--- src/rtl/autobaud_ctrl_pkg.sv ---
// Shared definitions for the autobaud controller: one-hot state layout,
// counter width and the default glitch threshold.
package autobaud_ctrl_pkg;

    localparam int STATE_W         = 8;
    localparam int CNT_W           = 8;
    localparam int MIN_CNT_DEFAULT = 4;

    localparam int IDLE_IX      = 0;
    localparam int ARM_IX       = 1;
    localparam int WAIT_FALL_IX = 2;
    localparam int CLEAR_IX     = 3;
    localparam int MEASURE_IX   = 4;
    localparam int LOAD_IX      = 5;
    localparam int DONE_IX      = 6;
    localparam int ERR_IX       = 7;

    typedef enum logic [STATE_W-1:0] {
        ST_IDLE      = STATE_W'(1) << IDLE_IX,
        ST_ARM       = STATE_W'(1) << ARM_IX,
        ST_WAIT_FALL = STATE_W'(1) << WAIT_FALL_IX,
        ST_CLEAR     = STATE_W'(1) << CLEAR_IX,
        ST_MEASURE   = STATE_W'(1) << MEASURE_IX,
        ST_LOAD      = STATE_W'(1) << LOAD_IX,
        ST_DONE      = STATE_W'(1) << DONE_IX,
        ST_ERR       = STATE_W'(1) << ERR_IX
    } state_e;

    localparam logic [CNT_W-1:0] CNT_MAX = '1;

endpackage

--- src/rtl/rx_sync_edge.sv ---
// Brings the asynchronous rx line into the clk domain and flags falling
// edges of the synchronized line.
module rx_sync_edge (
    input  logic clk,
    input  logic rst,
    input  logic rx,
    output logic rx_s,
    output logic fall
);

    logic meta_q;
    logic rx_s_q;
    logic rx_d_q;

    // NOTE: all three flops reset to the idle-high line level so that no
    // false falling edge appears when reset is released.
    always_ff @(posedge clk or posedge rst) begin
        if (rst) begin
            meta_q <= 1'b1;
            rx_s_q <= 1'b1;
            rx_d_q <= 1'b1;
        end else begin
            meta_q <= rx;
            rx_s_q <= meta_q;
            rx_d_q <= rx_s_q;
        end
    end

    assign rx_s = rx_s_q;
    assign fall = rx_d_q & ~rx_s_q;

endmodule

--- src/rtl/autobaud_ctrl.sv ---
// Autobaud measurement controller: times the first low start bit on rx with
// an external 8-bit counter and loads the external N register with L-1.
module autobaud_ctrl
    import autobaud_ctrl_pkg::*;
#(
    parameter int MIN_CNT = MIN_CNT_DEFAULT
) (
    input  logic             clk,
    input  logic             rst,
    input  logic             start,
    input  logic             abort,
    input  logic             rx,
    input  logic [CNT_W-1:0] cnt_q,
    output logic             cnt_en,
    output logic             cnt_rst,
    output logic             ld_en,
    output logic             busy,
    output logic             done,
    output logic             err
);

    localparam logic [CNT_W-1:0] MIN_CNT_V = CNT_W'(MIN_CNT);

    logic   rx_s;
    logic   fall;
    state_e state_q;

    rx_sync_edge u_rx_sync_edge (
        .clk  (clk),
        .rst  (rst),
        .rx   (rx),
        .rx_s (rx_s),
        .fall (fall)
    );

    // Abort outranks every other transition; start is only looked at in
    // IDLE, DONE and ERR.
    always_ff @(posedge clk or posedge rst) begin
        if (rst) begin
            state_q <= ST_IDLE;
        end else if (abort) begin
            state_q <= ST_IDLE;
        end else begin
            case (state_q)
                ST_IDLE:      if (start) state_q <= ST_ARM;
                ST_ARM:       if (rx_s)  state_q <= ST_WAIT_FALL;
                ST_WAIT_FALL: if (fall)  state_q <= ST_CLEAR;
                ST_CLEAR:     state_q <= ST_MEASURE;
                ST_MEASURE: begin
                    if (rx_s) begin
                        state_q <= (cnt_q < MIN_CNT_V) ? ST_WAIT_FALL : ST_LOAD;
                    end else if (cnt_q == CNT_MAX) begin
                        state_q <= ST_ERR;
                    end
                end
                ST_LOAD:      state_q <= ST_DONE;
                ST_DONE:      if (start) state_q <= ST_ARM;
                ST_ERR:       if (start) state_q <= ST_ARM;
                default:      state_q <= ST_IDLE;
            endcase
        end
    end

    // Outputs come straight from state flops so cnt_rst can never glitch.
    assign cnt_rst = state_q[CLEAR_IX];
    assign cnt_en  = state_q[MEASURE_IX];
    assign ld_en   = state_q[LOAD_IX];
    assign done    = state_q[DONE_IX];
    assign err     = state_q[ERR_IX];
    assign busy    = state_q[ARM_IX] | state_q[WAIT_FALL_IX] | state_q[CLEAR_IX]
                   | state_q[MEASURE_IX] | state_q[LOAD_IX];

endmodule

--- config.mk ---
export PLATFORM = ihp-sg13g2
export DESIGN_NAME = autobaud_ctrl
export DESIGN_NICKNAME = d
export VERILOG_FILES = /design/src/rtl/autobaud_ctrl_pkg.sv /design/src/rtl/rx_sync_edge.sv /design/src/rtl/autobaud_ctrl.sv
export SDC_FILE = /design/constraint.sdc
export NUM_CORES = 1
export LEC_CHECK = 0
export ABC_CLOCK_PERIOD_IN_PS = 2600
export BUFFER_PORTS_ARGS = -buffer_cell sg13g2_buf_4
export CORE_AREA = 22 22 85 88
export DETAILED_ROUTE_END_ITERATION = 12
export DIE_AREA = 0 0 107 110
export GPL_TIMING_DRIVEN = 0
export SYNTH_ARGS = -nofsm -noshare
export SYNTH_HDL_FRONTEND = slang
export SYNTH_HIERARCHICAL = 1
export SYNTH_SLANG_ARGS = --single-unit
--- constraint.sdc ---
create_clock -name clk -period 2.6 [get_ports clk]
set_input_delay 0.13 -clock clk [delete_from_list [all_inputs] [get_ports clk]]
set_output_delay 0.13 -clock clk [all_outputs]
set_load 0.005 [all_outputs]
==> results_dict.tcl, run 1 <==
set metrics [dict create \
    synth-seq-cells 11 \
    n_antenna_cell 0 \
    yosysWarningCount 4 \
    nWellTaps 0 \
    post-place-ws_ns 1.38 \
    clkTransAtPathRegs_ns 0.07 \
    crit_cells 5 \
    setup_viol 0 \
    antenna_left 0 \
    tightest_slew_ns 0.270 \
    yosysTopAreaCell "dfrbpq_1" \
    power-per-cell-area_nw_per_um2 269 \
    seqPwrFrac 0.627 \
    ys_seq_area_frac 0.446 \
    gp_congestion 0.471 \
    netlist_area_sq_um 1210 \
    die_w_um 107 \
    achievable-frequency_ghz 0.799 \
    r2r_cells 5 \
    cp_num_buf_inv 0 \
    p_int_uw 316 \
    rsz0062_at_grt "false" \
    num_rows 17 \
    synth.avg_cell_area_sq_um 15.3 \
    cap_viol_max_count 0 \
    yosysUniqueCellTypes 23 \
    final_nets 115 \
    period_needed_ns 1.25 \
    metal2Wirelength_mm 1.36 \
    overflow 0 \
    area_growth_pct 24.3 \
    numClockSinks 11 \
    crit_arrival_ns 1.31 \
    cts_root_buffer "buf_2" \
    hp-class "primary input to register" \
    r2r_setup_slack_ns 1.35 \
    p_clk_frac 0.142 \
    path_cells "nor3_2 -> nand3_1 -> nor4_2 -> nor3_2 -> mux2_1" \
    endpoint_kind "register" \
    combPwrFrac 0.231 \
    cts_hold_buf 0 \
    skew_ns 0.00904 \
    port_buffers 18 \
    htree_levels 1 \
    dpl.hpwl_mm 1.96 \
    coreArea_sq_um 4040 \
    dr_wl_metal3_mm 1.03 \
    path_class "register to register" \
    synthTopCellsByArea "dfrbpq_1, nor2b_1, o21ai_1, inv_1, nor3_1" \
    final_area_sq_um 1500 \
    syn_nets 92 \
    grt_first_pass_wirelength_mm 3.87 \
    grt_max_degree 9 \
    setup_ws_ns 1.35 \
    initial_core_util 0.299 \
    fin_setup_tns_ns 0 \
    irDropWorstVdd_mv 1.95 \
    cts-resized-gates 0 \
    switchingPower_uw 88.7 \
    critical-path-max-stage-delay_ns 0.27 \
    drt_iter0_markers 42 \
    synth_top_area_share 0.446 \
    critPathTopFamily "simple AND/OR/NAND/NOR gates" \
    timing.final.crit_share 0.482 \
    cp_max_fo 8 \
    numCtsBuffers 3 \
    rr_startpoint "state_q[2]" \
    final.fill_count 251 \
    clockBufferDepth 2 \
    cts_setup_buffers 0 \
    holdPathEnd "u_rx_sync_edge/meta_q" \
    hold_violations 0 \
    antenna_found_initial 0 \
    critPathLaunchType "register" \
    totalWireLength_mm 2.42 \
    status "finished, final reports clean" \
    maxSlewHeadroom 0.892 \
    cp_slowest_cell "nor4_2" \
    grt_usage 0.0306 \
    ios 19 \
    hold_start "rx" \
    die_h_um 110 \
    vias 598 \
    fanout_violations 0 \
    worstPathRequired_ns 2.65 \
    p_leak_nw 169 \
    regToRegEndpoint "state_q[7]" \
    wl_per_cell_um 23.9 \
    syn_inst 79 \
    insertion_delay_ns 0.16 \
    firstDrtPassIters 4 \
    cts_tree "built" \
    maxSlewViolCount 0 \
    wl_metal4_um 29 \
    crit_top_cell "nor3_2" \
    drc 0 \
    grt_pass1_vias 635 \
    drive_above_1_share 0.277 \
    dieArea_sq_um 11800 \
    viasPerCell 5.92 \
    hold_depth 2 \
    p_sw_frac 0.219 \
    place_area_sq_um 1470 \
]
==> flip-flops by register name (all words and copies together), names as in the netlist <==
register               flops
state_q                    8
u_rx_sync_edge/meta_q      1
u_rx_sync_edge/rx_d_q      1
u_rx_sync_edge/rx_s        1
==> through the flow <==
stage          total power [mW]  hold WS, ns   util  cells
2_1_floorplan             0.319        0.181      -     79
3_3_place_gp              0.348        0.188  0.364     97
3_5_place_dp              0.350        0.190  0.364     97
4_1_cts                   0.406       0.0804  0.372    101
5_1_grt                   0.425       0.0694  0.372    101
6_report                  0.405       0.0850  0.372    101
==> placed cells by master, fill, tap and decap left out, types with 4 or more instances in the layout <==
| cell type | netlist | layout |
|---|---|---|
| nor3_1 | 5 | 5 |
| dfrbpq_1 | 11 | 11 |
| nand2_1 | 5 | 5 |
| nand4_1 | 4 | 4 |
| o21ai_1 | 6 | 6 |
| nor2b_1 | 8 | 8 |
| buf_4 | 0 | 18 |
| inv_1 | 9 | 10 |
| nor2_1 | 5 | 5 |
==> synth_stat cells (all sizes together) <==
cell    count
xor2        1
o21ai       6
dfrbpq     11
or3         2
mux2        2
and4        1
a22oi       2
or2         1
nor2b      10
nor3        7
nand2       5
inv         9
nor4        4
nand2b      2
nand4       4
or4         1
a21o        2
nor2        6
nand3       3
==> cell families (layout without fill, tap and decap cells) <==
logic type | count (synthesis) | in the layout | synth area share
XOR/XNOR | 1 | 1 | 0.0120
AO/OA/AOI/OAI | 10 | 10 | 0.0840
flip-flops | 11 | 11 | 0.446
multiplexers | 2 | 2 | 0.0300
AND/OR/NAND/NOR | 46 | 46 | 0.387
buffers and inverters | 9 | 31 | 0.0405
==> worst max-delay path by stage <==
stage / end / start / slack, ns
global route: state_q[7] / state_q[2] / 1.27
detailed placement: state_q[7] / state_q[2] / 1.38
finish: state_q[7] / state_q[2] / 1.35
floorplan: state_q[7] / state_q[2] / 1.55
CTS: state_q[7] / state_q[2] / 1.37
global placement: state_q[7] / state_q[2] / 1.42
==> routing by layer <==
metal | global-route usage | part of all wire | vias up
Metal3 | 0.0484 | 0.43 | 8
Metal2 | 0.0768 | 0.56 | 261
Metal5 | 0 | 0 | -
Metal4 | 0 | 0.012 | 0
Metal1 | - | - | 329
==> power by group through the flow <==
| stage | clock (mW) | sequential [mW] | combinational, mW |
|---|---|---|---|
| floorplan | 0 | 0.255 | 0.0635 |
| global placement | 0 | 0.258 | 0.0906 |
| detailed placement | 0 | 0.258 | 0.0923 |
| CTS | 0.0592 | 0.254 | 0.0931 |
| global route | 0.0664 | 0.255 | 0.104 |
| finish | 0.0576 | 0.254 | 0.0934 |
==> cell type report <==
type                       instances  area (sq um)  area share
clock buffer                       3          27.2      0.0181
clock inverter                     1          5.44     0.00362
inverter                           9          49.0      0.0326
multi-input combinational         59           621       0.413
sequential                        11           539       0.359
timing repair buffer              18           261       0.174
Note: power is estimated with default switching activity, not from simulation.
==> run 2, diff against run 1 <==
Settings changed: ABC_AREA set to 1, ABC_CLOCK_PERIOD_IN_PS 2600 to 1100.
Clock period 2.6 ns to 1.1 ns, I/O delays scaled along.
==> run 2 against run 1 <==
  * Register-to-register slack worse by 1.3 ns
  * Core utilization increased by 4.5 points
  * Critical endpoint is now state_q[1]
  * Via count rose by 16%
  * Routed wire length rose by 1.1%
  * Largest power group unchanged
  * Sequential power up 120%
  * Cell area up 12%
  * Critical path depth rose by 4
  * Sequential cell count did not move
  * Synthesized cell count up 29%
==> results_dict.tcl, run 2 <==
set metrics [dict create \
    cts_tree "built" \
    numClockSinks 11 \
    initial_core_util 0.316 \
    timing.final.crit_share 0.954 \
    tightest_slew_ns 0.221 \
    viasPerCell 5.07 \
    layout_common_cells "nand2_1, buf_4, nor2_1" \
    ys.flop_type "dfrbpq_1" \
    n_antenna_cell 0 \
    insertion_delay_ns 0.16 \
    firstDrtPassIters 4 \
    grt_pass1_vias 654 \
    cts_root_buffer "buf_2" \
    drt_iter0_markers 57 \
    dpl.hpwl_mm 1.98 \
    largest_register_ff_count 8 \
    period_needed_ns 1.05 \
    grt_usage 0.0306 \
    p_leak_nw 154 \
    totalWireLength_mm 2.44 \
    skew_ns 0.000953 \
    vias 694 \
    maxSlewHeadroom 0.912 \
    critPathLaunchType "register" \
    worstPathRequired_ns 1.15 \
    yosysMostFrequentCell "nand2_1" \
    cap_viol_max_count 0 \
    syn_inst 102 \
    path_class "register to register" \
    hold_slack_ns 0.0495 \
    yosysUniqueCellTypes 16 \
    dieArea_sq_um 11800 \
    area_growth_pct 32.1 \
    crit_arrival_ns 1.10 \
    synth.avg_cell_area_sq_um 12.5 \
    regMostFlops "state_q" \
    cp_max_fo 4 \
    synth-seq-cells 11 \
    clkTransAtPathRegs_ns 0.06 \
    grt_first_pass_wirelength_mm 3.85 \
    antenna_found_initial 0 \
    fanout_violations 0 \
    irDropWorstVdd_mv 9.25 \
    nWellTaps 0 \
    wl_per_cell_um 17.8 \
    coreArea_sq_um 4040 \
    num_rows 17 \
    hold_violations 0 \
    final_area_sq_um 1690 \
    numCtsBuffers 3 \
    syn_nets 115 \
    maxSlewViolCount 0 \
    clockBufferDepth 2 \
    antenna_left 0 \
    htree_levels 1 \
    netlist_area_sq_um 1280 \
    overflow 0 \
    port_buffers 18 \
    status "finished, final reports clean" \
    die_h_um 110 \
    drc 0 \
    die_w_um 107 \
    yosysTopAreaCell "dfrbpq_1" \
    final_common_cell "nand2_1" \
    drive_above_1_share 0.299 \
    ys_seq_area_frac 0.422 \
    final_nets 151 \
    grt_max_degree 9 \
    ios 19 \
    place_area_sq_um 1540 \
    ys_top_cells_by_count "nand2_1, nor2_1, inv_1, dfrbpq_1, nand3_1" \
    hp-class "primary input to register" \
    yosysWarningCount 4 \
    synth_top_area_share 0.422 \
    achievable-frequency_ghz 0.953 \
    gp_congestion 0.480 \
    endpoint_kind "register" \
    power-per-cell-area_nw_per_um2 482 \
    synthTopCellsByArea "dfrbpq_1, nand2_1, nor2_1, nand3_1, nor2_2" \
    setup_viol 0 \
    rsz0062_at_grt "true" \
    final.fill_count 266 \
]
## run 2: cell types whose count changed after synthesis, moves of 5 or more
| cell | change |
|---|---|
| nand3_1 | +8 |
| nor2_2 | +7 |
| nor2b_1 | -5 |
| nand2_1 | +21 |
| o21ai_1 | -5 |
| nor2_1 | +12 |
## run 2: where the power goes
| group | switching [mW] | internal (mW) |
|---|---|---|
| logic | 0.0603 | 0.0551 |
| clock network | 0.0788 | 0.0571 |
| registers | 0.00628 | 0.555 |
## run 2: cell type report
cell class | instances | area, sq um | area share
multi-input combinational | 77 | 659 | 0.391
clock inverter | 1 | 5.44 | 0.00323
sequential | 11 | 548 | 0.325
clock buffer | 3 | 27.2 | 0.0161
inverter | 14 | 81.6 | 0.0484
timing repair buffer | 31 | 365 | 0.216
## run 2: cells by family after synthesis
| logic type | synth area share |
|---|---|
| buffers and inverters | 0.0640 |
| AND/OR/NAND/NOR | 0.492 |
| AO/OA/AOI/OAI | 0.0213 |
| flip-flops | 0.422 |
## run 2: final timing paths
kind	slack (ns)	to	depth (start not counted)	startpoint
worst min register to register	0.21	u_rx_sync_edge/rx_s	0	u_rx_sync_edge/meta_q
worst min-delay path	0.05	state_q[5]	2	abort
worst max register to register	0.05	state_q[1]	9	state_q[6]
min in group asynchronous	0.13	u_rx_sync_edge/rx_d_q	2	rst
worst max-delay path	0.05	state_q[1]	9	state_q[6]
max in group asynchronous	0.80	state_q[0]	2	rst
## run 2: worst max-delay path, cell delays in order (launching register included)
cell and delay, ns:
dfrbpq_2 0.21, nor2_2 0.11, nand2_2 0.10, nor2_2 0.09, nand3_1 0.12, nor2_2 0.09, nor2_2 0.07, buf_1 0.08
nand3_1 0.04, nand2_1 0.05
## run 2: timing repair
item	4_1_cts	5_1_grt
setup buffers	0	12
gates resized for setup	0	6
hold buffers	1	0
endpoints found under the hold margin	1	0
endpoints found under the setup margin	0	6
## run 2: through the flow
stage	power (mW)	util	worst slack, ns	instances	setup TNS, ns
floorplan	0.631	-	0.180	102	0
global placement	0.675	0.380	0.0467	120	0
detailed placement	0.677	0.380	0.0444	120	0
CTS	0.812	0.392	0.0195	125	0
global route	0.848	0.417	-0.0386	137	-0.135
finish	0.812	0.417	0.0505	137	0
## run 2: metal layers
metal | global-route usage | share of wire | wire [um]
Metal2 | 0.0833 | 0.61 | 1480
Metal5 | 0 | 0 | 0
Metal4 | 0 | 0.025 | 60
Metal3 | 0.0436 | 0.37 | 899
==> run 3, diff against run 2 <==
Settings changed: SETUP_SLACK_MARGIN set to 0.15.
==> run 3 against run 2 <==
  * Global-route usage up 0.25 points
  * Routed wire length up 5.5%
  * Sequential share of layout area down 1.0 points
  * Combinational power up 30%
  * Cell area up 3.7%
  * Power up 4.4%
  * Die area unchanged
  * Fmax down 0.36%
  * Critical path depth up 2
  * Final cell count up 4.4%
  * Sequential cell count unchanged
  * Core utilization up 1.5 points
  * Critical path type unchanged
  * Critical endpoint unchanged
==> results_dict.tcl, run 3 (synthesis results as in run 2) <==
set metrics [dict create \
    status "finished, final reports clean" \
    power-per-cell-area_nw_per_um2 485 \
    antenna_found_initial 0 \
    rsz0062_at_grt "true" \
    irDropWorstVdd_mv 5.65 \
    setup_viol 0 \
    placed_cells_incl_taps 120 \
    final_common_cell "nand2_1" \
    regMostFlops "state_q" \
    worstPathRequired_ns 1.15 \
    cap_viol_max_count 0 \
    gp_congestion 0.480 \
    hold_depth 2 \
    maxSlewViolCount 0 \
    area_growth_pct 37.0 \
    fin_util 0.432 \
    grt_first_pass_wirelength_mm 4.18 \
    overflow 0 \
    initial_core_util 0.316 \
    numClockSinks 11 \
    totalWireLength_mm 2.58 \
    final.fill_count 267 \
    die_w_um 107 \
    hold_start "abort" \
    grt_pass1_vias 709 \
    tightest_slew_ns 0.222 \
    cp_max_fo 4 \
    dr_wl_metal3_um 887 \
    dieArea_sq_um 11800 \
    largest_register_ff_count 8 \
    rr_startpoint "state_q[3]" \
    post-place-ws_ns 0.0444 \
    timing.final.crit_share 0.957 \
    num_rows 17 \
    drt_iter0_markers 26 \
    firstDrtPassIters 4 \
    setup_ws_ns 0.0468 \
    grt_usage 0.0332 \
    clockBufferDepth 2 \
    r2r_cells 11 \
    critPathLaunch "state_q[3]" \
    fin_setup_tns_ns 0 \
    p_leak_nw 150 \
    crit_arrival_ns 1.10 \
    layout_common_cells "nand2_1, buf_4, nor2_1" \
    critPathLaunchType "register" \
    dpl.hpwl_mm 1.98 \
    hp-class "primary input to register" \
    htree_levels 1 \
    achievable-frequency_ghz 0.949 \
    wl_per_cell_um 18.0 \
    endpoint_kind "register" \
    clkTransAtPathRegs_ns 0.06 \
    die_h_um 110 \
    cts_tree "built" \
    final_nets 157 \
    final_area_sq_um 1750 \
    drc 0 \
    path_class "register to register" \
    place_area_sq_um 1540 \
    wl_metal4_um 102 \
    cts_root_buffer "buf_2" \
    n_antenna_cell 0 \
    fanout_violations 0 \
    skew_ns 0.000919 \
    viasPerCell 4.90 \
    antenna_left 0 \
    coreArea_sq_um 4040 \
    port_buffers 18 \
    metal2Wirelength_mm 1.59 \
    layoutNonFillerInstCount 143 \
    nWellTaps 0 \
    maxSlewHeadroom 0.911 \
    ios 19 \
    numCtsBuffers 3 \
    vias 701 \
    grt_max_degree 9 \
    hold_violations 0 \
    insertion_delay_ns 0.16 \
    period_needed_ns 1.05 \
    drive_above_1_share 0.308 \
]
-- run 3: cell count changes in the layout (fill, tap and decap cells not counted), sizes merged --
cell | previous run | this run
buf | 33 | 39
-- run 3: routing by layer --
layer / up-vias / part of all wire / global-route usage
Metal5: - / 0 / 0
Metal4: 0 / 0.040 / 0
Metal1: 406 / - / -
Metal3: 17 / 0.34 / 0.0452
Metal2: 278 / 0.62 / 0.0927
-- run 3: cell type report --
cell class	instances	area (sq um)	share of cell area
clock buffers	3	27.2	0.0156
flip-flops and latches	11	550	0.315
repair buffers	37	426	0.244
inverters	14	83.5	0.0478
clock inverters	1	5.44	0.00312
multi-input cells	77	655	0.375
-- run 3: power breakdown --
| part | internal (mW) | switching [mW] | total, mW |
|---|---|---|---|
| registers | 0.555 | 0.00653 | 0.561 |
| logic | 0.0790 | 0.0697 | 0.149 |
| clock network | 0.0572 | 0.0805 | 0.138 |
-- run 3: stage by stage --
step / power, mW / hold WS (ns)
2_1_floorplan: 0.631 / 0.106
3_3_place_gp: 0.675 / 0.179
3_5_place_dp: 0.677 / 0.177
4_1_cts: 0.825 / 0.0411
5_1_grt: 0.882 / 0.0307
6_report: 0.848 / 0.0453
-- run 3: timing repair --
item                                    4_1_cts  5_1_grt
resized for setup                             2        8
pin swaps                                     8        7
hold buffers                                  1        0
setup buffers                                13        5
hold endpoints to repair                      1        0
endpoints found under the setup margin        6        7
cloned                                        0        0
-- run 3: worst paths after layout --
check	end	slack (ns)
worst max-delay path	state_q[1]	0.05
worst max register to register	state_q[1]	0.05
min in group asynchronous	u_rx_sync_edge/rx_d_q	0.13
worst min-delay path	state_q[5]	0.05
max in group asynchronous	state_q[1]	0.80
worst min register to register	u_rx_sync_edge/rx_s	0.20
-- run 3: worst max-delay path, stage by stage, from the launching register on --
cell      delay, ns
dfrbpq_2       0.21
nor2_2         0.12
nand2_1        0.08
nor2_1         0.07
nand2_1        0.07
buf_1          0.07
buf_1          0.06
inv_1          0.03
nor2_1         0.04
nor2_1         0.06
nand3_1        0.08
nand2_1        0.04
